This run uses the ASAP7 PDK with modified .lib files. The gates' delay, capacitance and power values were changed, so the results differ from those of the original ASAP7. The other PDK files (.lef, .gds, wire RC) are unchanged.

<file path="src/rtl/fir_feeder.sv">
// Producer side of the FIR sample interface: buffers host samples, launches one
// at a time into the filter once it is idle, and returns each result as a pulse.
module fir_feeder #(
  parameter int WIDTH   = 16,
  parameter int DEPTH   = 8,
  parameter int GAP     = 2,
  parameter int TIMEOUT = 64
) (
  input  logic                     ck,
  input  logic                     rst_n,
  input  logic [WIDTH-1:0]         wr_data,
  input  logic                     wr_valid,
  output logic                     wr_full,
  output logic [$clog2(DEPTH):0]   level,
  output logic [WIDTH-1:0]         fir_in,
  output logic                     fir_input_ready,
  input  logic [WIDTH-1:0]         fir_out,
  input  logic                     fir_output_ready,
  output logic [WIDTH-1:0]         res_data,
  output logic                     res_valid,
  output logic                     busy,
  output logic                     overflow,
  output logic                     timeout
);

  localparam int AW = $clog2(DEPTH);
  localparam int LW = AW + 1;
  localparam int TW = $clog2(TIMEOUT) + 1;
  localparam int GW = $clog2(GAP + 1) + 1;

  // Handshake: wr_valid pushes only while wr_full is low; the filter is given
  // a one-cycle fir_input_ready strobe and answers with one fir_output_ready.
  typedef enum logic [1:0] {S_IDLE, S_LAUNCH, S_WAIT, S_GAP} state_t;

  state_t           r_state;
  state_t           w_next;
  logic [WIDTH-1:0] r_mem [DEPTH];
  logic [AW-1:0]    r_wr_ptr;
  logic [AW-1:0]    r_rd_ptr;
  logic [LW-1:0]    r_level;
  logic [TW-1:0]    r_to_cnt;
  logic [GW-1:0]    r_gap_cnt;
  logic [WIDTH-1:0] r_fir_in;
  logic             r_fir_input_ready;
  logic [WIDTH-1:0] r_res_data;
  logic             r_res_valid;
  logic             r_overflow;
  logic             r_timeout;
  logic             w_push;
  logic             w_pop;
  logic             w_res_hit;
  logic             w_to_hit;

  assign wr_full         = (r_level == LW'(DEPTH));
  assign level           = r_level;
  assign fir_in          = r_fir_in;
  assign fir_input_ready = r_fir_input_ready;
  assign res_data        = r_res_data;
  assign res_valid       = r_res_valid;
  assign busy            = (r_state != S_IDLE);
  assign overflow        = r_overflow;
  assign timeout         = r_timeout;
  assign w_push          = wr_valid && !wr_full;

  always_comb begin
    w_next    = r_state;
    w_pop     = 1'b0;
    w_res_hit = 1'b0;
    w_to_hit  = 1'b0;
    case (r_state)
      S_IDLE: begin
        if (r_level != '0) w_next = S_LAUNCH;
      end
      S_LAUNCH: begin
        w_pop  = 1'b1;
        w_next = S_WAIT;
      end
      S_WAIT: begin
        // A result on the final count still wins over the timeout.
        if (fir_output_ready) begin
          w_res_hit = 1'b1;
          w_next    = S_GAP;
        end else if (r_to_cnt == TW'(TIMEOUT - 1)) begin
          w_to_hit = 1'b1;
          w_next   = S_GAP;
        end
      end
      S_GAP: begin
        if (r_gap_cnt == GW'(GAP)) w_next = S_IDLE;
      end
      default: w_next = S_IDLE;
    endcase
  end

  always_ff @(posedge ck) begin
    if (w_push) r_mem[r_wr_ptr] <= wr_data;
  end

  always_ff @(posedge ck) begin
    if (!rst_n) begin
      r_state           <= S_IDLE;
      r_wr_ptr          <= '0;
      r_rd_ptr          <= '0;
      r_level           <= '0;
      r_to_cnt          <= '0;
      r_gap_cnt         <= '0;
      r_fir_in          <= '0;
      r_fir_input_ready <= 1'b0;
      r_res_data        <= '0;
      r_res_valid       <= 1'b0;
      r_overflow        <= 1'b0;
      r_timeout         <= 1'b0;
    end else begin
      r_state <= w_next;
      if (w_push) r_wr_ptr <= r_wr_ptr + AW'(1);
      if (w_pop)  r_rd_ptr <= r_rd_ptr + AW'(1);
      if (w_push && !w_pop)      r_level <= r_level + LW'(1);
      else if (!w_push && w_pop) r_level <= r_level - LW'(1);
      // The filter samples fir_in a cycle after the strobe, so hold it until the next launch.
      if (r_state == S_IDLE && w_next == S_LAUNCH) r_fir_in <= r_mem[r_rd_ptr];
      r_fir_input_ready <= (w_next == S_LAUNCH);
      r_res_valid       <= w_res_hit;
      if (w_res_hit) r_res_data <= fir_out;
      if (wr_valid && wr_full) r_overflow <= 1'b1;
      if (w_to_hit) r_timeout <= 1'b1;
      if (r_state == S_LAUNCH)    r_to_cnt <= '0;
      else if (r_state == S_WAIT) r_to_cnt <= r_to_cnt + TW'(1);
      if (r_state == S_WAIT) r_gap_cnt <= '0;
      else if (r_state == S_GAP && r_gap_cnt != GW'(GAP)) r_gap_cnt <= r_gap_cnt + GW'(1);
    end
  end

endmodule

</file>
<file path="config.mk">
export PLATFORM = asap7
export DESIGN_NAME = fir_feeder
export DESIGN_NICKNAME = d
export VERILOG_FILES = /design/src/rtl/fir_feeder.sv
export SDC_FILE = /design/constraint.sdc
export NUM_CORES = 1
export LEC_CHECK = 0
export BUFFER_PORTS_ARGS = -buffer_cell BUFx4_ASAP7_75t_R
export CAP_MARGIN = 20
export CORE_MARGIN = 1
export CORE_UTILIZATION = 53
export CORNER = TC
export CTS_CLUSTER_SIZE = 16
export DETAILED_ROUTE_END_ITERATION = 12
export GPL_ROUTABILITY_DRIVEN = 0
export GPL_TIMING_DRIVEN = 0
export PLACE_DENSITY = 0.72
export SLEW_MARGIN = 0
export SYNTH_ARGS = -nofsm -noshare
export SYNTH_HDL_FRONTEND = slang
export SYNTH_SLANG_ARGS = --single-unit
export TC_NLDM_LIB_FILES = /design/modified/asap7sc7p5t_AO_RVT_TT_nldm_211120.lib /design/modified/asap7sc7p5t_INVBUF_RVT_TT_nldm_220122.lib /design/modified/asap7sc7p5t_OA_RVT_TT_nldm_211120.lib /design/modified/asap7sc7p5t_SIMPLE_RVT_TT_nldm_211120.lib /design/modified/asap7sc7p5t_SEQ_RVT_TT_nldm_220123.lib
</file>
<file path="constraint.sdc">
# times in ps, capacitances in fF
create_clock -name ck -period 1675 [get_ports ck]
set_clock_uncertainty 15 [all_clocks]
set_input_delay 418.75 -clock ck [delete_from_list [all_inputs] [get_ports ck]]
set_output_delay 418.75 -clock ck [all_outputs]
set_load 2 [all_outputs]
</file>
<file path="asap7_excerpts/config.mk">
# From asap7/config.mk (excerpt)
# The design's config.mk overrides what is set with ?=.
export DONT_USE_CELLS          = *x1p*_ASAP7* *xp*_ASAP7*
export DONT_USE_CELLS          += SDF* ICG*
export IO_PLACER_H             ?= M4
export IO_PLACER_V             ?= M5
export PLACE_DENSITY ?= 0.60
export MIN_ROUTING_LAYER       ?= M2
export MIN_CLK_ROUTING_LAYER   ?= M4
export MAX_ROUTING_LAYER       ?= M7
</file>
<file path="asap7_excerpts/tech.lef">
# From asap7/lef/asap7_tech_1x_201209.lef (excerpt)
LAYER M1
  TYPE ROUTING ;
  DIRECTION VERTICAL ;
  PITCH 0.036 ;
  WIDTH 0.018 ;
END M1
LAYER M2
  TYPE ROUTING ;
  DIRECTION HORIZONTAL ;
  WIDTH 0.018 ;
  PITCH 0.045 0.036 ;
END M2
LAYER M3
  TYPE ROUTING ;
  DIRECTION VERTICAL ;
  PITCH 0.036 ;
  WIDTH 0.018 ;
END M3
LAYER M4
  TYPE ROUTING ;
  DIRECTION HORIZONTAL ;
  PITCH 0.048 ;
  WIDTH 0.024 ;
END M4
LAYER M5
  TYPE ROUTING ;
  DIRECTION VERTICAL ;
  PITCH 0.048 ;
  WIDTH 0.024 ;
END M5
LAYER M6
  TYPE ROUTING ;
  DIRECTION HORIZONTAL ;
  PITCH 0.064 ;
  WIDTH 0.032 ;
END M6
LAYER M7
  TYPE ROUTING ;
  DIRECTION VERTICAL ;
  PITCH 0.064 ;
  WIDTH 0.032 ;
  TYPE ROUTING ;
  DIRECTION VERTICAL ;
END M7
# From asap7/lef/asap7sc7p5t_28_R_1x_220121a.lef (excerpt)
SITE asap7sc7p5t
  CLASS CORE ;
  SIZE 0.054 BY 0.270 ;
END asap7sc7p5t
</file>
<file path="asap7_excerpts/setRC.tcl">
# From asap7/setRC.tcl (excerpt)
# Resistance in kohm and capacitance in fF, per um of wire. Final timing uses extracted values instead.
set_layer_rc -layer M2 -resistance 4.62311E-02 -capacitance 1.84542E-01
set_layer_rc -layer M3 -resistance 3.63251E-02 -capacitance 1.53955E-01
set_layer_rc -layer M4 -resistance 2.03083E-02 -capacitance 1.89434E-01
set_layer_rc -layer M5 -resistance 1.93005E-02 -capacitance 1.71593E-01
set_layer_rc -layer M6 -resistance 1.18619E-02 -capacitance 1.76146E-01
set_layer_rc -layer M7 -resistance 1.25311E-02 -capacitance 1.47030E-01
set_wire_rc -signal -resistance 3.23151E-02 -capacitance 1.73323E-01
set_wire_rc -clock -resistance 5.13971E-02 -capacitance 1.44549E-01
</file>
<file path="asap7_excerpts/modified/cells.lib">
/* modified .lib: these are not the original PDK's values */
/* An excerpt, not the whole library; the values are the modified ones that the flow read. Cells:
   for some kinds of gate, the type with the most instances after synthesis of the first run. It
   also covers part of the worst setup path after layout of the first run. Delay tables are given
   for some arcs of that path, cut to the rows and columns near its slews and loads. Where several
   tables fit an arc's edges, the slowest sets its delay; tables that set no delay on this path are
   left out. Further tables are examples, with their first few index points only. All files have the
   units and conditions of the first. Everything else is left out. */
/* /design/modified/asap7sc7p5t_AO_RVT_TT_nldm_211120.lib (modified) */
library (asap7sc7p5t_AO_RVT_TT_nldm_211120) {
  delay_model : table_lookup;
  capacitive_load_unit (1,ff);
  leakage_power_unit : "1pW";
  time_unit : "1ps";
  voltage_unit : "1V";
  nom_voltage : 0.7;
  lu_table_template (delay_template_7x7_x1) {
    variable_1 : input_net_transition;
    variable_2 : total_output_net_capacitance;
  }
  power_lut_template (power_template_7x7_x1) {
    variable_1 : input_transition_time;
    variable_2 : total_output_net_capacitance;
  }
  cell (AO21x1_ASAP7_75t_R) {
    area : 0.08748;
    leakage_power () {
      value : 120.12;
    }
    pin (Y) {
      direction : output;
      function : "(A1 * A2) + (B)";
      max_capacitance : 46.08;
      internal_power () {
        related_pin : "B";
        when : "(!A1 * !A2)";
        rise_power (power_template_7x7_x1) {
          index_1 ("5, 10, 20");
          index_2 ("0.72, 1.44");
          values ( \
            "0.123308, 0.128254", \
            "0.118233, 0.122899", \
            "0.11326, 0.117193" \
          );
        }
      }
    }
    pin (A1) {
      direction : input;
      capacitance : 0.494862;
      rise_capacitance : 0.494862;
      fall_capacitance : 0.487256;
    }
    pin (A2) {
      direction : input;
      capacitance : 0.507318;
      rise_capacitance : 0.507318;
      fall_capacitance : 0.506953;
    }
    pin (B) {
      direction : input;
      capacitance : 0.507956;
      rise_capacitance : 0.502414;
      fall_capacitance : 0.507956;
    }
  }
  cell (AO22x1_ASAP7_75t_R) {
    area : 0.13122;
    pin (Y) {
      direction : output;
      function : "(A1 * A2) + (B1 * B2)";
      max_capacitance : 46.08;
      timing () {
        related_pin : "B1";
        timing_sense : positive_unate;
        timing_type : combinational;
        when : "(!A1 * A2 * B2)";
        cell_fall (delay_template_7x7_x1) {
          index_1 ("10, 20");
          index_2 ("0.72, 1.44");
          values ( \
            "29.5295, 33.2684", \
            "33.2805, 37.0228" \
          );
        }
      }
    }
    pin (A1) {
      direction : input;
      capacitance : 0.332225;
      rise_capacitance : 0.332225;
      fall_capacitance : 0.331735;
    }
    pin (A2) {
      direction : input;
      capacitance : 0.363633;
      rise_capacitance : 0.359791;
      fall_capacitance : 0.363633;
    }
    pin (B1) {
      direction : input;
      capacitance : 0.353269;
      rise_capacitance : 0.353269;
      fall_capacitance : 0.348514;
    }
    pin (B2) {
      direction : input;
      capacitance : 0.376863;
      rise_capacitance : 0.376863;
      fall_capacitance : 0.376683;
    }
  }
}
/* /design/modified/asap7sc7p5t_INVBUF_RVT_TT_nldm_220122.lib (modified) */
library (asap7sc7p5t_INVBUF_RVT_TT_nldm_211120) {
  lu_table_template (delay_template_7x7_x1) {
    variable_1 : input_net_transition;
    variable_2 : total_output_net_capacitance;
  }
  cell (BUFx2_ASAP7_75t_R) {
    area : 0.0729;
    leakage_power () {
      value : 99.591;
    }
    pin (Y) {
      direction : output;
      function : "A";
      max_capacitance : 92.16;
    }
    pin (A) {
      direction : input;
      capacitance : 0.544965;
      rise_capacitance : 0.544965;
      fall_capacitance : 0.544915;
    }
  }
  cell (BUFx4_ASAP7_75t_R) {
    area : 0.10206;
    pin (Y) {
      direction : output;
      function : "A";
      max_capacitance : 184.32;
      timing () {
        related_pin : "A";
        timing_sense : positive_unate;
        timing_type : combinational;
        cell_rise (delay_template_7x7_x1) {
          index_1 ("5, 10, 20");
          index_2 ("2.88, 5.76");
          values ( \
            "24.709, 28.6868", \
            "26.4252, 30.5777", \
            "30.1362, 34.0968" \
          );
        }
      }
    }
    pin (A) {
      direction : input;
      capacitance : 0.549526;
      rise_capacitance : 0.549526;
      fall_capacitance : 0.549366;
    }
  }
  cell (INVx1_ASAP7_75t_R) {
    area : 0.04374;
    leakage_power () {
      value : 55.2515;
    }
    pin (Y) {
      direction : output;
      function : "!A";
      max_capacitance : 46.08;
      timing () {
        related_pin : "A";
        timing_sense : negative_unate;
        timing_type : combinational;
        cell_fall (delay_template_7x7_x1) {
          index_1 ("40, 80, 160");
          index_2 ("0.72, 1.44, 2.88");
          values ( \
            "18.5766, 24.9516, 34.4165", \
            "24.3005, 33.2051, 46.4752", \
            "31.5259, 43.7345, 62.1117" \
          );
        }
      }
    }
    pin (A) {
      direction : input;
      capacitance : 0.626127;
      rise_capacitance : 0.626127;
      fall_capacitance : 0.625843;
    }
  }
}
/* /design/modified/asap7sc7p5t_OA_RVT_TT_nldm_211120.lib (modified) */
library (asap7sc7p5t_OA_RVT_TT_nldm_211120) {
  lu_table_template (delay_template_7x7_x1) {
    variable_1 : input_net_transition;
    variable_2 : total_output_net_capacitance;
  }
  cell (OA211x2_ASAP7_75t_R) {
    area : 0.11664;
    leakage_power () {
      value : 134.679;
    }
    pin (Y) {
      direction : output;
      function : "(A1 * B * C) + (A2 * B * C)";
      max_capacitance : 92.16;
    }
    pin (A1) {
      direction : input;
      capacitance : 0.458806;
      rise_capacitance : 0.454136;
      fall_capacitance : 0.458806;
    }
    pin (A2) {
      direction : input;
      capacitance : 0.485894;
      rise_capacitance : 0.485652;
      fall_capacitance : 0.485894;
    }
    pin (B) {
      direction : input;
      capacitance : 0.370183;
      rise_capacitance : 0.370183;
      fall_capacitance : 0.364296;
    }
    pin (C) {
      direction : input;
      capacitance : 0.380187;
      rise_capacitance : 0.380187;
      fall_capacitance : 0.372105;
    }
  }
  cell (OA21x2_ASAP7_75t_R) {
    area : 0.10206;
    pin (Y) {
      direction : output;
      function : "(A1 * B) + (A2 * B)";
      max_capacitance : 92.16;
      timing () {
        related_pin : "B";
        timing_sense : positive_unate;
        timing_type : combinational;
        when : "(A1 * !A2)";
        cell_rise (delay_template_7x7_x1) {
          index_1 ("10, 20");
          index_2 ("1.44, 2.88, 5.76, 11.52");
          values ( \
            "31.8916, 37.0012, 45.8875, 62.288", \
            "35.073, 40.1745, 49.0446, 65.445" \
          );
        }
      }
    }
    pin (A1) {
      direction : input;
      capacitance : 0.521403;
      rise_capacitance : 0.514316;
      fall_capacitance : 0.521403;
    }
    pin (A2) {
      direction : input;
      capacitance : 0.549798;
      rise_capacitance : 0.548889;
      fall_capacitance : 0.549798;
    }
    pin (B) {
      direction : input;
      capacitance : 0.538295;
      rise_capacitance : 0.538295;
      fall_capacitance : 0.531204;
    }
  }
}
/* /design/modified/asap7sc7p5t_SIMPLE_RVT_TT_nldm_211120.lib (modified) */
library (asap7sc7p5t_SIMPLE_RVT_TT_nldm_211120) {
  lu_table_template (delay_template_7x7_x1) {
    variable_1 : input_net_transition;
    variable_2 : total_output_net_capacitance;
  }
  power_lut_template (power_template_7x7_x1) {
    variable_1 : input_transition_time;
    variable_2 : total_output_net_capacitance;
  }
  cell (AND2x2_ASAP7_75t_R) {
    area : 0.08748;
    pin (Y) {
      direction : output;
      function : "(A * B)";
      max_capacitance : 92.16;
      timing () {
        related_pin : "B";
        timing_sense : positive_unate;
        timing_type : combinational;
        cell_rise (delay_template_7x7_x1) {
          index_1 ("5, 10, 20, 40");
          index_2 ("1.44, 2.88");
          values ( \
            "24.622, 29.2096", \
            "26.7233, 31.3022", \
            "30.5944, 35.1395", \
            "37.0657, 41.7219" \
          );
        }
      }
    }
    pin (A) {
      direction : input;
      capacitance : 0.473659;
      rise_capacitance : 0.473659;
      fall_capacitance : 0.460701;
    }
    pin (B) {
      direction : input;
      capacitance : 0.515796;
      rise_capacitance : 0.515504;
      fall_capacitance : 0.515796;
    }
  }
  cell (AND3x1_ASAP7_75t_R) {
    area : 0.08748;
    leakage_power () {
      value : 154.163;
    }
    pin (Y) {
      direction : output;
      function : "(A * B * C)";
      max_capacitance : 46.08;
    }
    pin (A) {
      direction : input;
      capacitance : 0.57796;
      rise_capacitance : 0.57732;
      fall_capacitance : 0.57796;
    }
    pin (B) {
      direction : input;
      capacitance : 0.541955;
      rise_capacitance : 0.541955;
      fall_capacitance : 0.530279;
    }
    pin (C) {
      direction : input;
      capacitance : 0.541244;
      rise_capacitance : 0.541244;
      fall_capacitance : 0.528491;
    }
  }
  cell (FAx1_ASAP7_75t_R) {
    area : 0.20412;
    leakage_power () {
      value : 199.458;
    }
    pin (CON) {
      direction : output;
      function : "(!A * !B) + (!A * !CI) + (!B * !CI)";
      max_capacitance : 46.08;
      timing () {
        related_pin : "CI";
        timing_sense : negative_unate;
        timing_type : combinational;
        when : "(!A * B)";
        cell_rise (delay_template_7x7_x1) {
          index_1 ("20, 40, 80");
          index_2 ("1.44, 2.88, 5.76");
          values ( \
            "35.0692, 48.8812, 76.4635", \
            "43.0565, 56.8751, 84.2832", \
            "56.4587, 72.8708, 100.527" \
          );
        }
      }
    }
    pin (SN) {
      direction : output;
      function : "(A * B * !CI) + (A * !B * CI) + (!A * B * CI) + (!A * !B * !CI)";
      max_capacitance : 46.08;
    }
    pin (A) {
      direction : input;
      capacitance : 2.13754;
      rise_capacitance : 2.13325;
      fall_capacitance : 2.13754;
    }
    pin (B) {
      direction : input;
      capacitance : 2.33615;
      rise_capacitance : 2.33516;
      fall_capacitance : 2.33615;
    }
    pin (CI) {
      direction : input;
      capacitance : 1.74852;
      rise_capacitance : 1.74599;
      fall_capacitance : 1.74852;
    }
  }
  cell (NAND2x1_ASAP7_75t_R) {
    area : 0.08748;
    leakage_power () {
      value : 130.467;
    }
    pin (Y) {
      direction : output;
      function : "(!A) + (!B)";
      max_capacitance : 46.08;
      timing () {
        related_pin : "B";
        timing_sense : negative_unate;
        timing_type : combinational;
        cell_fall (delay_template_7x7_x1) {
          index_1 ("40, 80");
          index_2 ("1.44, 2.88");
          values ( \
            "18.2511, 25.0205", \
            "23.0989, 32.422" \
          );
        }
      }
      internal_power () {
        related_pin : "B";
        rise_power (power_template_7x7_x1) {
          index_1 ("5, 10");
          index_2 ("0.72, 1.44, 2.88");
          values ( \
            "0.234613, 0.243946, 0.251505", \
            "0.225383, 0.232695, 0.241153" \
          );
        }
      }
    }
    pin (A) {
      direction : input;
      capacitance : 1.13871;
      rise_capacitance : 1.13871;
      fall_capacitance : 1.09707;
    }
    pin (B) {
      direction : input;
      capacitance : 1.13888;
      rise_capacitance : 1.13717;
      fall_capacitance : 1.13888;
    }
  }
  cell (NOR2x1_ASAP7_75t_R) {
    area : 0.08748;
    leakage_power () {
      value : 64.009;
    }
    pin (Y) {
      direction : output;
      function : "(!A * !B)";
      max_capacitance : 46.08;
      timing () {
        related_pin : "A";
        timing_sense : negative_unate;
        timing_type : combinational;
        cell_rise (delay_template_7x7_x1) {
          index_1 ("5, 10, 20");
          index_2 ("0.72, 1.44, 2.88");
          values ( \
            "12.06, 15.7057, 22.8878", \
            "14.0138, 17.6883, 24.9077", \
            "17.1159, 21.2047, 28.4629" \
          );
        }
      }
    }
    pin (A) {
      direction : input;
      capacitance : 1.13154;
      rise_capacitance : 1.08903;
      fall_capacitance : 1.13154;
    }
    pin (B) {
      direction : input;
      capacitance : 1.14941;
      rise_capacitance : 1.14941;
      fall_capacitance : 1.14662;
    }
  }
  cell (OR4x1_ASAP7_75t_R) {
    area : 0.10206;
    leakage_power () {
      value : 108.369;
    }
    pin (Y) {
      direction : output;
      function : "(A) + (B) + (C) + (D)";
      max_capacitance : 46.08;
      timing () {
        related_pin : "A";
        timing_sense : positive_unate;
        timing_type : combinational;
        cell_rise (delay_template_7x7_x1) {
          index_1 ("5, 10, 20");
          index_2 ("0.72, 1.44");
          values ( \
            "23.079, 28.3214", \
            "25.9773, 31.1948", \
            "30.9618, 36.1824" \
          );
        }
      }
    }
    pin (A) {
      direction : input;
      capacitance : 0.745219;
      rise_capacitance : 0.745219;
      fall_capacitance : 0.740622;
    }
    pin (B) {
      direction : input;
      capacitance : 0.689819;
      rise_capacitance : 0.676343;
      fall_capacitance : 0.689819;
    }
    pin (C) {
      direction : input;
      capacitance : 0.684721;
      rise_capacitance : 0.671286;
      fall_capacitance : 0.684721;
    }
    pin (D) {
      direction : input;
      capacitance : 0.70904;
      rise_capacitance : 0.69349;
      fall_capacitance : 0.70904;
    }
  }
  cell (XNOR2x2_ASAP7_75t_R) {
    area : 0.16038;
    leakage_power () {
      value : 264.921;
    }
    pin (Y) {
      direction : output;
      function : "(A * B) + (!A * !B)";
      max_capacitance : 92.16;
      timing () {
        related_pin : "B";
        timing_sense : negative_unate;
        timing_type : combinational;
        when : "!A";
        cell_rise (delay_template_7x7_x1) {
          index_1 ("10, 20");
          index_2 ("1.44, 2.88, 5.76");
          values ( \
            "46.3903, 51.5078, 60.8801", \
            "51.0466, 56.2027, 65.5773" \
          );
        }
      }
    }
    pin (A) {
      direction : input;
      capacitance : 0.855936;
      rise_capacitance : 0.852186;
      fall_capacitance : 0.855936;
    }
    pin (B) {
      direction : input;
      capacitance : 0.827506;
      rise_capacitance : 0.827506;
      fall_capacitance : 0.735478;
    }
  }
}
/* /design/modified/asap7sc7p5t_SEQ_RVT_TT_nldm_220123.lib (modified) */
library (asap7sc7p5t_SEQ_RVT_TT_nldm_220123) {
  lu_table_template (delay_template_7x7) {
    variable_1 : input_net_transition;
    variable_2 : total_output_net_capacitance;
  }
  power_lut_template (passive_power_template_7x1) {
    variable_1 : input_transition_time;
  }
  cell (DFFHQNx1_ASAP7_75t_R) {
    area : 0.2916;
    leakage_power () {
      value : 179.195;
    }
    pin (QN) {
      direction : output;
      function : "IQN";
      max_capacitance : 46.08;
      timing () {
        related_pin : "CLK";
        timing_sense : non_unate;
        timing_type : rising_edge;
        cell_rise (delay_template_7x7) {
          index_1 ("5, 10");
          index_2 ("0.72, 1.44, 2.88");
          values ( \
            "81.5809, 90.0598, 103.869", \
            "84.5837, 93.0721, 106.884" \
          );
        }
      }
    }
    pin (CLK) {
      direction : input;
      capacitance : 0.427262;
      rise_capacitance : 0.42702;
      fall_capacitance : 0.427262;
      internal_power () {
        when : "(!D * !QN)";
        fall_power (passive_power_template_7x1) {
          index_1 ("5, 10, 20");
          values ( \
            "0.734511, 0.730118, 0.722568" \
          );
        }
      }
    }
    pin (D) {
      direction : input;
      capacitance : 0.50294;
      rise_capacitance : 0.50294;
      fall_capacitance : 0.500135;
    }
    ff (IQN,IQNN) {
      clocked_on : "CLK";
      next_state : "!D";
    }
  }
}
</file>
The following results are with the modified .lib, not the original.
### After elaboration in Yosys (flattened, before gate mapping)

Memories as Yosys holds them, arrays and structs flattened. A register that Yosys moved wholly into a read port is not among the register bits.
Index checks and enable logic that the tools add are counted.

* register bits after elaboration: 42
* bits in writable memories: 128
* input port bits: 36
* output and inout bits: 42
* memories kept: 1

Memories
* r_mem: words 8, width 16, rd ports 1, clocked after memory_dff 1, write ports 1, RTL line 37 `logic [WIDTH-1:0] r_mem [DEPTH];`

* $add $sub $neg: 6
* eq/ne operators: 8
* multiplexer cells: 15
* bitwise logic cells: 1
* reduce and logical (&&, ||, !) cells: 16

Operator list (count)
* 3-bit by 1-bit adder with 3-bit output, second input constant: 3
* 1-bit 2-to-1 mux: 8
* 2-bit 2-to-1 mux: 4
* 4-bit 2-to-1 mux: 2
* 2-bit one-hot mux with 4 select lines: 1
* 7-bit by 1-bit adder with 7-bit output, second input constant: 1
* 7-bit by 6-bit equality test with 1-bit output, second input constant: 1
* 1-bit logical AND: 6
* 4-bit by 1-bit adder with 4-bit output, second input constant: 1
* 2-bit by 1-bit equality test with 1-bit output, second input constant: 2
* 2-bit equality test, second input constant: 2
* 4-bit equality test, second input constant: 1
* 1-bit zero test: 4
* 2-bit nonzero test: 2
* 4-bit nonzero test: 1
* 2-bit OR reduction: 2
* 4-bit by 1-bit subtractor with 4-bit output, second input constant: 1
* 3-bit by 2-bit equality test with 1-bit output, second input constant: 1
* 3-bit by 2-bit inequality test with 1-bit output, second input constant: 1
* 2-bit zero test: 1
* 1-bit inverter: 1

### Logic depth before layout (Yosys ltp)

Gate-level depths: netlist of the first run.

* depth in word-level cells: 7
* depth in mapped cells: 11

### Worst setup path before layout of the first run

Ideal clock, no wire load.

* kind: input port to flip-flop
* from: input port wr_valid
* to: register r_level[2] (netlist: level[2])
* library setup time: 34.9 ps
* arrival: 763.7 ps
* setup slack: 861.4 ps
* stages on the path: 10
* buffers on the path: 2
* cell sequence: OA21x2 -> BUFx2 -> BUFx2 -> NAND2x1 -> FAx1 -> INVx1 -> OA211x2 -> AO22x1 -> XNOR2x2 -> AND2x2

* cells in the longest elaborated chain, start to end: 4

RTL lines
* from (decl): RTL line 12 `input logic wr_valid,`
* 1-bit logical AND (*): RTL line 63 `assign w_push = wr_valid && !wr_full;`
* 1-bit zero test: RTL line 118 `else if (!w_push && w_pop) r_level <= r_level - LW'(1);`
* 1-bit logical AND: RTL line 118
* 2-bit nonzero test (no source line)
* to (signal assigned): RTL line 117 `if (w_push && !w_pop) r_level <= r_level + LW'(1);`
* to (signal assigned): RTL line 118
* to (decl): RTL line 40 `logic [LW-1:0] r_level;`

Mark *: on every way between the ends. The rest lies on a longest branch, timed or not.
A chain may end at the register's enable or synchronous reset.

### Worst setup path in the final report of the first run

Ends and elaborated chain as after synthesis.

### Cells and area after synthesis of the first run, for the excerpt's cell types

Instances and area
* DFFHQNx1: count 186, area 54.238 um2
* NAND2x1: count 120, area 10.498 um2
* AO21x1: count 119, area 10.410 um2
* INVx1: count 117, area 5.118 um2
* OA211x2: count 85, area 9.914 um2
* NOR2x1: count 85, area 7.436 um2
* BUFx2: count 80, area 5.832 um2
* OA21x2: count 37, area 3.776 um2
* AND3x1: count 27, area 2.362 um2
* OR4x1: count 21, area 2.143 um2
* AND2x2: count 15, area 1.312 um2
* XNOR2x2: count 6, area 0.962 um2
* AO22x1: count 2, area 0.262 um2
* FAx1: count 1, area 0.204 um2
* types not in the excerpt (16): count 57, area 6.255 um2
* total: count 958, area 120.722 um2

### Cell delays on the worst setup path of the routed design of the first run

Loads are pin plus wire capacitance. Wire resistance can move a delay away from a plain table lookup.

* kind: input port to flip-flop
* input arrival: 418.8 ps

Arc by arc
* BUFx4: pins A->Y, edge in and out rise->rise, wire delay to the input 0.1 ps, input slew 0.2 ps, fanout 5, load 3.81 fF, cell delay 24.0 ps
* OA21x2: pins B->Y, edge in and out rise->rise, wire delay to the input 0.7 ps, input slew 16.7 ps, fanout 6, load 4.67 fF, cell delay 44.2 ps
* BUFx2: pins A->Y, edge in and out rise->rise, wire delay to the input 1.1 ps, input slew 38.4 ps, fanout 10, load 8.14 fF, cell delay 42.7 ps
* BUFx2: pins A->Y, edge in and out rise->rise, wire delay to the input 0.3 ps, input slew 42.8 ps, fanout 10, load 9.07 fF, cell delay 45.1 ps
* NAND2x1: pins B->Y, edge in and out rise->fall, wire delay to the input 0.7 ps, input slew 48.2 ps, fanout 1, load 2.05 fF, cell delay 22.3 ps
* FAx1: pins CI->CON, edge in and out fall->rise, wire delay to the input 0.2 ps, input slew 27.2 ps, fanout 3, load 2.21 fF, cell delay 45.3 ps
* INVx1: pins A->Y, edge in and out rise->fall, wire delay to the input 0.2 ps, input slew 76.4 ps, fanout 2, load 1.02 fF, cell delay 27.4 ps
* OA211x2: pins B->Y, edge in and out fall->fall, wire delay to the input 0.0 ps, input slew 31.5 ps, fanout 1, load 0.53 fF, cell delay 58.4 ps
* AO22x1: pins B1->Y, edge in and out fall->fall, wire delay to the input 0.0 ps, input slew 17.2 ps, fanout 1, load 0.80 fF, cell delay 32.6 ps
* XNOR2x2: pins B->Y, edge in and out fall->rise, wire delay to the input 0.1 ps, input slew 14.0 ps, fanout 1, load 0.59 fF, cell delay 45.2 ps
* AND2x2: pins B->Y, edge in and out rise->rise, wire delay to the input 0.0 ps, input slew 16.4 ps, fanout 1, load 0.57 fF, cell delay 26.4 ps

* arrival: 835.7 ps
* required time: 1725.0 ps
* setup slack: 889.3 ps

The following results are with the modified .lib, not the original.
==> summary.md, run 1 <==
| Metric | Value |
|---|---|
| Reg clk slew, reported paths | `about 17 ps` |
| Crit Path Class | `in2reg` |
| Final net count | `1091` |
| VDD IR max | `0.001164 V` |
| DRT iter0 DRCs | `178` |
| Max Freq | `1.273 GHz` |
| Post-synthesis register bit count | `186` |
| Final WS setup | `889.3 ps` |
| Clock Latency Late Sink | `91 ps` |
| Sequential share of the synthesized area | `0.4493` |
| Setup Viol. Count Final | `0` |
| Final min period | `785.7 ps` |
| Synth cell types | `30` |
| Post-detail-place hpwl | `1.830 mm` |
| Crit end category | `flip-flop` |
| I/O Pins | `78` |
| RSZ-0062 raised after global routing | `false` |
| Num CTS Buffers | `17` |
| Setup WS pre-CTS | `796.3 ps` |
| FP Rows | `55` |
| Post-synthesis instance total | `958` |
| Synth warn | `1` |
| H-tree levels | `4` |
| Reg area | `about 54 µm²` |
| Post-synthesis instance area | `120.7 µm²` |
| Total grt overflow | `0` |
| WL/cell | `2.132 µm` |
| Total Routing Usage GR | `0.1063` |
| Min Hold Slack | `between 70 and 80 ps` |
| Crit start category | `primary input` |
| Final hold vios | `0` |
| Multi-input logic area | `~55 µm²` |
| Worst EP arrival | `roughly 840 ps` |
| Ant diodes | `0` |
| Req. time, crit path | `around 1700 ps` |
| Max-cap violations | `0` |
| Slew Limit Headroom | `0.6455` |
| Detailed Route WL | `2.509 mm` |
| DRC violations left | `0` |
| Slew Viols, Final | `0` |
| Share of cells above drive strength 1 | `0.3261` |
| Vias per cell | `7.140` |
| Power Dens Cells | `4542 mW/mm²` |
| Synthesized area per cell | `0.1260 µm²` |
| Cell count after placement | `1145` |
| Pin count of the biggest net entering global routing | `17` |
| Commonest non-fill, non-tap cell in the layout | `DFFHQNx1` |
| PortBufs | `77` |
| Syn nets | `995` |
| Die Area | `292.1 µm²` |
| Via Count | `8404` |
| Total design power | `0.6245 mW` |
| Global-route wire length before repair | `between 3 and 4 mm` |
| Most frequent cells in the layout | `DFFHQNx1, NAND2x1, AO21x1` |
| Wl on M2 | `approximately 1.1 mm` |
| CTS tree | `done` |
| Slew @ Worst Pin | `113.5 ps` |
| Clock Sinks | `186` |
| Die H | `17.09 µm` |
| Non-filler cells, final | `1177` |
| # fillers | `1228` |
| Post-CTS Setup Bufs | `0` |
| Top Metal Used | `M5` |
| R2r setup slk | `1069 ps` |
| Vias in the first global route | `approximately 7.3k` |
| Worst min path class | `reg2reg` |
| Outcome | `complete, no violations` |
| Initial Util | `0.5396` |
| Pre-antenna DRT Iters | `4` |
| Die W | `~17 µm` |
| Core area | `between 200 and 250 µm²` |
| Resized cells post-CTS | `0` |
| Number of nets with antenna violations after routing | `0` |
| M4 Wirelength | `286 µm` |
| M3 wire length | `1.097 mm` |
| Leak | `approximately 120 nW` |
| Clock Root Buffer | `BUFx4` |
| Period utilization | `0.4691` |
| Area grow syn2layout | `13.89%` |
| Cts hold-fix bufs | `0` |
| Setup TNS | `0 ps` |
| Crit-path max FO | `10` |
| Max clock buf depth | `2` |
==> cells in the mapped netlist <==
master      n  area [µm²]
XNOR2x1     1      0.1750
AND4x1     24       2.449
OR5x1       1      0.1166
OA211x2    85       9.914
AND3x1     27       2.362
XOR2x2      3      0.4811
BUFx2      80       5.832
NAND3x1     1      0.1604
OR2x2       3      0.2624
OR4x1      21       2.143
NOR2x1     85       7.436
AOI211x1    1      0.1750
BUFx3       5      0.4374
OAI21x1     4      0.4666
NAND2x1   120       10.50
AO21x1    119       10.41
XNOR2x2     6      0.9623
OA21x2     37       3.776
AOI21x1     2      0.2333
INVx1     117       5.118
BUFx6f      2      0.2916
FAx1        1      0.2041
AND5x1      1      0.1166
AND2x2     15       1.312
INVx4       1     0.08748
AO22x1      2      0.2624
AND3x2      1      0.1021
OR3x1       6      0.5249
DFFHQNx1  186       54.24
OR2x6       1      0.1750
==> critical path, stage by stage <==
cell	delay [ps]
BUFx4	24
OA21x2	44
BUFx2	43
BUFx2	45
NAND2x1	22
FAx1	45
INVx1	27
OA211x2	58
AO22x1	33
XNOR2x2	45
AND2x2	26
==> layout make-up <==
cell class                 instances  share of cell area
clock buffer                      23             0.03563
sequential                       186              0.3945
timing repair buffer              77             0.05716
tap                              110             0.02333
clock inverter                     9            0.005832
inverter                         118             0.03786
multi-input combinational        567              0.3980
buffer                            87             0.04772
==> per-stage QoR <==
| stage | cell area (µm²) | util |
|---|---|---|
| finish | 137.5 | 0.6145 |
| floorplan | 120.7 | - |
| detailed placement | 131.8 | 0.5891 |
| global route | 137.5 | 0.6145 |
| CTS | 137.5 | 0.6145 |
| global placement | 131.8 | 0.5891 |
==> worst paths after layout <==
check | startpoint | end | depth (start not counted)
worst max register to register | level[2] | level[2] | 11
worst max-delay path | wr_valid | level[2] | 11
worst min register to register | r_gap_cnt[1] | r_gap_cnt[1] | 1
worst min-delay path | r_gap_cnt[1] | r_gap_cnt[1] | 1
==> layer usage <==
layer	vias up	global-route usage
M7	-	0
M6	0	0
M5	0	0.01865
M4	63	0.03179
M3	474	0.1904
M2	4530	0.2825
M1	3337	-
==> sequential cells by signal (all words and copies together), names as in the netlist <==
register	count
r_gap_cnt	3
fir_input_ready	1
r_wr_ptr	3
timeout	1
r_rd_ptr	3
r_to_cnt	7
res_data	16
fir_in	16
res_valid	1
overflow	1
r_mem	128
level	4
r_state	2
==> cells by family (layout without fill, tap and decap cells) <==
family                     count (synthesis)  after routing  share of synthesized area
AOI/OAI and AO/OA                        250            250                     0.2091
xor gates and xnor gates                  10             10                    0.01341
adders and majority gates                  1              1                   0.001691
buffers and inverters                    205            314                    0.09746
DFF                                      186            186                     0.4493
and+or+nand+nor                          306            306                     0.2291
==> power breakdown <==
group          switching (mW)  internal, mW  leakage (nW)
combinational          0.0937         0.112          77.6
sequential             0.0324         0.263          32.4
clock                  0.0483        0.0752          6.41
(Power assumes the default switching activity.)
==> run 2: changes to the inputs <==
- PLACE_DENSITY: 0.72 -> 0.75
- clock period: 1675 -> 670 ps (I/O delays scaled with it)
The following results are with the modified .lib, not the original.
==> run 2 against run 1 <==
Total power grew 150%. Sequential share of layout area grew 0.071 points. Routed wire length shrank 0.16%. Sequential cell count is the same. Critical path type is now reg2reg. Highest routed layer unchanged.
==> summary.md, run 2 (synthesis results as in run 1) <==
| Metric | Value |
|---|---|
| CTS tree | `done` |
| Vias per cell | `7.021 (-1.7%)` |
| Share of cells above drive strength 1 | `0.3261 (unchanged)` |
| Min Hold Slack | `77.77 ps (-0.7461 ps)` |
| Req. time, crit path | `729 ps (-996 ps)` |
| Max Freq | `1.680 GHz` |
| Initial Util | `0.5396 (unchanged)` |
| Post-CTS Setup Bufs | `0 (unchanged)` |
| Hold path cells | `1 (unchanged)` |
| R2R cell count | `11 (unchanged)` |
| WL/cell | `2.128 µm (-0.16%)` |
| DRC violations left | `0 (unchanged)` |
| GR Layer Usage M3 | `0.1899 (-0.0005226)` |
| Power Dens Cells | `11230 mW/mm² (+150%)` |
| I/O Pins | `78 (unchanged)` |
| Top reg by flops | `r_mem` |
| Setup TNS | `0 ps (unchanged)` |
| Total Routing Usage GR | `0.1051 (-0.001224)` |
| Total design power | `1.541 mW (+150%)` |
| VDD IR max | `0.003264 V (+180%)` |
| Crit end category | `flip-flop` |
| Worst min path class | `reg2reg` |
| PortBufs | `77 (unchanged)` |
| Cell count after placement | `1145 (unchanged)` |
| Clock Sinks | `186 (unchanged)` |
| Slowest cell on crit path | `DFFHQNx1` |
| Final hold vios | `0 (unchanged)` |
| RSZ-0062 raised after global routing | `false` |
| Non-filler cells, final | `1177 (unchanged)` |
| Max incr delay on CP | `119 ps (+60 ps)` |
| Resized cells post-CTS | `0 (unchanged)` |
| Commonest non-fill, non-tap cell in the layout | `DFFHQNx1` |
| Final Cell Area | `137.2 µm² (-0.18%)` |
| Slew @ Worst Pin | `113.1 ps (-0.3770 ps)` |
| Detailed Route WL | `2.505 mm (-0.16%)` |
| Max-cap violations | `0 (unchanged)` |
| # fillers | `1226 (-0.16%)` |
| Count of buffer and inverter cells on the critical path | `3 (-1)` |
| M2 Use GR | `0.2762 (-0.006302)` |
| Final min period | `595.2 ps` |
| Crit-path cells | `NAND3x1 > OA21x2 > BUFx2 > BUFx2 > NAND2x1 > FAx1 > INVx1 > OA211x2 > AO22x1 > XNOR2x2 > AND2x2` |
| Number of nets with antenna violations after routing | `0 (unchanged)` |
| CP most frequent cell | `BUFx2` |
| Outcome | `complete, no violations` |
| Via Count | `8264 (-1.7%)` |
| Global-route wire length before repair | `3.834 mm (-0.21%)` |
| Delay-heaviest family, CP | `compound AO/OA/AOI/OAI gates` |
| Slew Limit Headroom | `0.6466 (+0.001179)` |
| Die Area | `292.1 µm² (unchanged)` |
| Hold_sp | `r_gap_cnt[1]` |
| Hold EP | `r_gap_cnt[1]` |
| Setup Viol. Count Final | `0 (unchanged)` |
| GRT busiest layer | `M2` |
| Pre-antenna DRT Iters | `3 (-1)` |
| FF-to-FF Start | `level[2]` |
| FP Rows | `55 (unchanged)` |
| Worst EP arrival | `654 ps (-182 ps)` |
| Area grow syn2layout | `13.68%` |
| Core area | `223.7 µm² (unchanged)` |
| Post-detail-place hpwl | `1.827 mm (-0.14%)` |
| Cts hold-fix bufs | `0 (unchanged)` |
| Total grt overflow | `0 (unchanged)` |
| Vias in the first global route | `7404 (+0.84%)` |
| Placed inst area | `131.8 µm² (unchanged)` |
| Die H | `17.09 µm (unchanged)` |
| M4 Track Usage GR | `0.02797 (-0.003820)` |
| Max clock buf depth | `2 (unchanged)` |
| Ant diodes | `0 (unchanged)` |
| Reg-to-reg endpoint | `level[2]` |
| Crit start category | `flip-flop` |
| Clock Root Buffer | `BUFx4` |
| Reg clk slew, reported paths | `18 ps (about the same)` |
| Crit-path max FO | `10 (unchanged)` |
| Clock Latency Late Sink | `90 ps (about the same)` |
| Max reg flops | `128 (unchanged)` |
| Pin count of the biggest net entering global routing | `17 (unchanged)` |
| Leak | `115.8 nW (-0.47%)` |
| H-tree levels | `4 (unchanged)` |
| Die W | `17.09 µm (unchanged)` |
| R2r setup slk | `75 ps (-994 ps)` |
| Slew Viols, Final | `0 (unchanged)` |
| Crit Path Class | `reg2reg` |
| Num CTS Buffers | `17 (unchanged)` |
| DRT iter0 DRCs | `184 (+3.4%)` |
| Period utilization | `0.8884` |
| Final net count | `1091 (unchanged)` |
| Most frequent cells in the layout | `DFFHQNx1, NAND2x1, AO21x1` |
==> run 2: worst register-to-register path, stage delays in order (launching register included) <==
cell	delay, ps
DFFHQNx1	119
NAND3x1	48
OA21x2	54
BUFx2	42
BUFx2	46
NAND2x1	22
FAx1	44
INVx1	27
OA211x2	58
AO22x1	33
XNOR2x2	46
AND2x2	26
==> run 2: cell type report <==
class	instances	area, µm²	share of cell area
multi-input cells	567	54.72	0.3987
flip-flops and latches	186	54.24	0.3952
repair buffers	77	7.859	0.05726
plain buffers	87	6.561	0.04781
inverters	118	5.205	0.03793
clock buffers	22	4.330	0.03155
well taps	110	3.208	0.02337
clock inverters	10	1.123	0.008180
==> run 2: stage by stage <==
stage                     setup slack, ps    util
after floorplan                     107.6       -
after global placement              45.16  0.5891
after detailed placement            43.78  0.5891
after CTS                           74.52  0.6134
after global routing                55.51  0.6134
final                               74.79  0.6134
==> run 2: where the power goes <==
| part | leakage, nW | total, mW | internal, mW | switching [mW] |
|---|---|---|---|---|
| clock | 5.87 | 0.287 | 0.165 | 0.121 |
| combinational | 77.6 | 0.515 | 0.280 | 0.235 |
| sequential | 32.4 | 0.739 | 0.657 | 0.0812 |
| total | 116 | 1.54 | 1.10 | 0.438 |
==> run 2: worst max path at each step <==
stage / startpoint / cells after the start / slack [ps] / to
after floorplan: wr_valid / 10 / 108 / level[2]
after global placement: wr_valid / 11 / 45 / level[2]
after detailed placement: wr_valid / 11 / 44 / level[2]
after CTS: level[2] / 11 / 75 / level[2]
after global routing: level[2] / 11 / 56 / level[2]
final: level[2] / 11 / 75 / level[2]
==> run 2: routing by layer <==
metal / share of wire / wire length [µm]
M2: 0.41 / 1036
M3: 0.44 / 1110
M4: 0.12 / 308
M5: 0.020 / 50
M6: 0 / 0
M7: 0 / 0
==> run 3: changes to the inputs <==
- CORE_ASPECT_RATIO: not set -> 1.1
The following results are with the modified .lib, not the original.
==> run 3 against run 2 <==
Final area rose by 0.30%. Total power rose by 0.85%. First-iteration DRC count fell by 2.7%. Largest cell class unchanged. Worst setup slack got worse by 13 ps. Critical endpoint unchanged. Routed wire length rose by 2.6%.
==> summary.md, run 3 (synthesis results as in run 1) <==
| Metric | Value |
|---|---|
| Global-route wire length before repair | `3.905 mm (+1.9%)` |
| Setup Viol. Count Final | `0 (unchanged)` |
| Slowest cell on crit path | `DFFHQNx1` |
| Number of nets with antenna violations after routing | `0 (unchanged)` |
| Crit Path Class | `reg2reg` |
| CP startpoint | `level[2]` |
| Power Dens Cells | `11290 mW/mm² (+0.55%)` |
| Setup WS pre-CTS | `43.43 ps (-0.3530 ps)` |
| DRC violations left | `0 (unchanged)` |
| Detailed Route WL | `2.571 mm (+2.6%)` |
| Area grow syn2layout | `14.02%` |
| Pin count of the biggest net entering global routing | `17 (unchanged)` |
| Levels on crit path | `11 (unchanged)` |
| Cts hold-fix bufs | `0 (unchanged)` |
| Commonest non-fill, non-tap cell in the layout | `DFFHQNx1` |
| Total grt overflow | `0 (unchanged)` |
| # fillers | `1214 (-0.98%)` |
| Die Area | `292.2 µm² (about the same)` |
| Total Routing Usage GR | `0.1069 (+0.001834)` |
| WL/cell | `2.173 µm (+2.1%)` |
| Clock Latency Late Sink | `91 ps (about the same)` |
| Period utilization | `0.9076 (+0.01922)` |
| Req. time, crit path | `728 ps (about the same)` |
| R2R cell count | `11 (unchanged)` |
| Crit end category | `flip-flop` |
| Worst min path class | `reg2reg` |
| Num CTS Buffers | `17 (unchanged)` |
| Vias in the first global route | `7588 (+2.5%)` |
| Core area | `224.1 µm² (+0.16%)` |
| Max Freq | `1.645 GHz (-2.1%)` |
| Setup TNS | `0 ps (unchanged)` |
| Initial Util | `0.5387 (-0.0008789)` |
| Post-detail-place hpwl | `1.859 mm (+1.7%)` |
| Final hold vios | `0 (unchanged)` |
| Top reg by flops | `r_mem` |
| CP most frequent cell | `BUFx2` |
| Count of buffer and inverter cells on the critical path | `3 (unchanged)` |
| Most frequent cells in the layout | `DFFHQNx1, NAND2x1, AO21x1` |
| Final net count | `1091 (unchanged)` |
| Clock Root Buffer | `BUFx4` |
| PortBufs | `77 (unchanged)` |
| Clock Sinks | `186 (unchanged)` |
| Resized cells post-CTS | `0 (unchanged)` |
| Final min period | `608.1 ps (+12.88 ps)` |
| Crit-path max FO | `10 (unchanged)` |
| VDD IR max | `0.003307 V (+1.3%)` |
| Ant diodes | `0 (unchanged)` |
| Post-CTS Setup Bufs | `0 (unchanged)` |
| CTS tree | `done` |
| Hold_sp | `r_gap_cnt[1]` |
| Crit-path cells | `NAND3x1 > OA21x2 > BUFx2 > BUFx2 > NAND2x1 > FAx1 > INVx1 > OA211x2 > AO22x1 > XNOR2x2 > AND2x2` |
| RSZ-0062 raised after global routing | `false` |
| Share of cells above drive strength 1 | `0.3261 (unchanged)` |
| R2r setup slk | `62 ps (-13 ps)` |
| Slew Limit Headroom | `0.6558 (+0.009195)` |
| Die H | `17.83 µm (+4.3%)` |
| Leak | `116.1 nW (+0.22%)` |
| Max clock buf depth | `2 (unchanged)` |
| Die W | `16.39 µm (-4.1%)` |
| Final WS setup | `61.91 ps (-12.88 ps)` |
| I/O Pins | `78 (unchanged)` |
| Via Count | `8564 (+3.6%)` |
| Slew @ Worst Pin | `110.1 ps (-2.943 ps)` |
| Slew Viols, Final | `0 (unchanged)` |
| Setup crit end | `level[2]` |
| Pre-antenna DRT Iters | `3 (unchanged)` |
| Crit start category | `flip-flop` |
| FP Rows | `58 (+5.5%)` |
| Worst EP arrival | `666 ps (+12 ps)` |
| Max incr delay on CP | `122 ps (+4 ps)` |
| Vias per cell | `7.239 (+3.1%)` |
| Reg clk slew, reported paths | `20 ps (+2 ps)` |
| Outcome | `complete, no violations` |
| Max reg flops | `128 (unchanged)` |
| Delay-heaviest family, CP | `compound AO/OA/AOI/OAI gates` |
| H-tree levels | `4 (unchanged)` |
| FF-to-FF Start | `level[2]` |
| Reg-to-reg endpoint | `level[2]` |
| Max-cap violations | `0 (unchanged)` |
| DRT iter0 DRCs | `179 (-2.7%)` |
-- run 3: worst register-to-register path, stage delays in order, from the launching register on --
cell	delay, ps
DFFHQNx1	122
NAND3x1	51
OA21x2	55
BUFx2	44
BUFx2	44
NAND2x1	22
FAx1	45
INVx1	29
OA211x2	59
AO22x1	33
XNOR2x2	45
AND2x2	27
-- run 3: where the power goes --
| group | switching (mW) | leakage, nW | internal (mW) | total, mW |
|---|---|---|---|---|
| Clock | 0.120 | 6.13 | 0.178 | 0.298 |
| Sequential | 0.0816 | 32.4 | 0.658 | 0.739 |
| Combinational | 0.237 | 77.6 | 0.280 | 0.517 |
| Total | 0.439 | 116 | 1.11 | 1.55 |
-- run 3: layout make-up --
class / instances / area [µm²] / area share
plain buffers: 87 / 6.561 / 0.04766
clock buffers: 23 / 4.666 / 0.03389
clock inverters: 9 / 1.021 / 0.007414
inverters: 118 / 5.205 / 0.03781
multi-input cells: 567 / 54.72 / 0.3975
flip-flops and latches: 186 / 54.24 / 0.3940
well taps: 116 / 3.383 / 0.02457
repair buffers: 77 / 7.859 / 0.05709
-- run 3: metal layers --
layer  vias up  wire, µm  track usage  part of all wire
M7           -         0            0                 0
M6           0         0            0                 0
M5           2        92      0.03377             0.036
M4          95       205      0.02054             0.080
M3         468      1277       0.2177              0.50
M2        4662       996       0.2502              0.39
M1        3337         -            -                 -
-- run 3: per-stage QoR --
stage,hold slack [ps],area [µm²],power (mW),util,std cells
2_1_floorplan,75.65,120.7,1.165,-,958
3_3_place_gp,77.51,132.0,1.264,0.5889,1151
3_5_place_dp,78.74,132.0,1.267,0.5889,1151
4_1_cts,78.72,137.7,1.554,0.6142,1183
5_1_grt,80.30,137.7,1.591,0.6142,1183
6_report,77.23,137.7,1.554,0.6142,1183
-- run 3: worst min-delay path by stage --
stage,to,slack (ps),depth (start not counted)
final,r_gap_cnt[1],77,1
after global routing,r_gap_cnt[1],80,1
after CTS,r_gap_cnt[1],79,1
after detailed placement,r_gap_cnt[1],79,1
after global placement,r_gap_cnt[1],78,1
after floorplan,r_gap_cnt[1],76,1
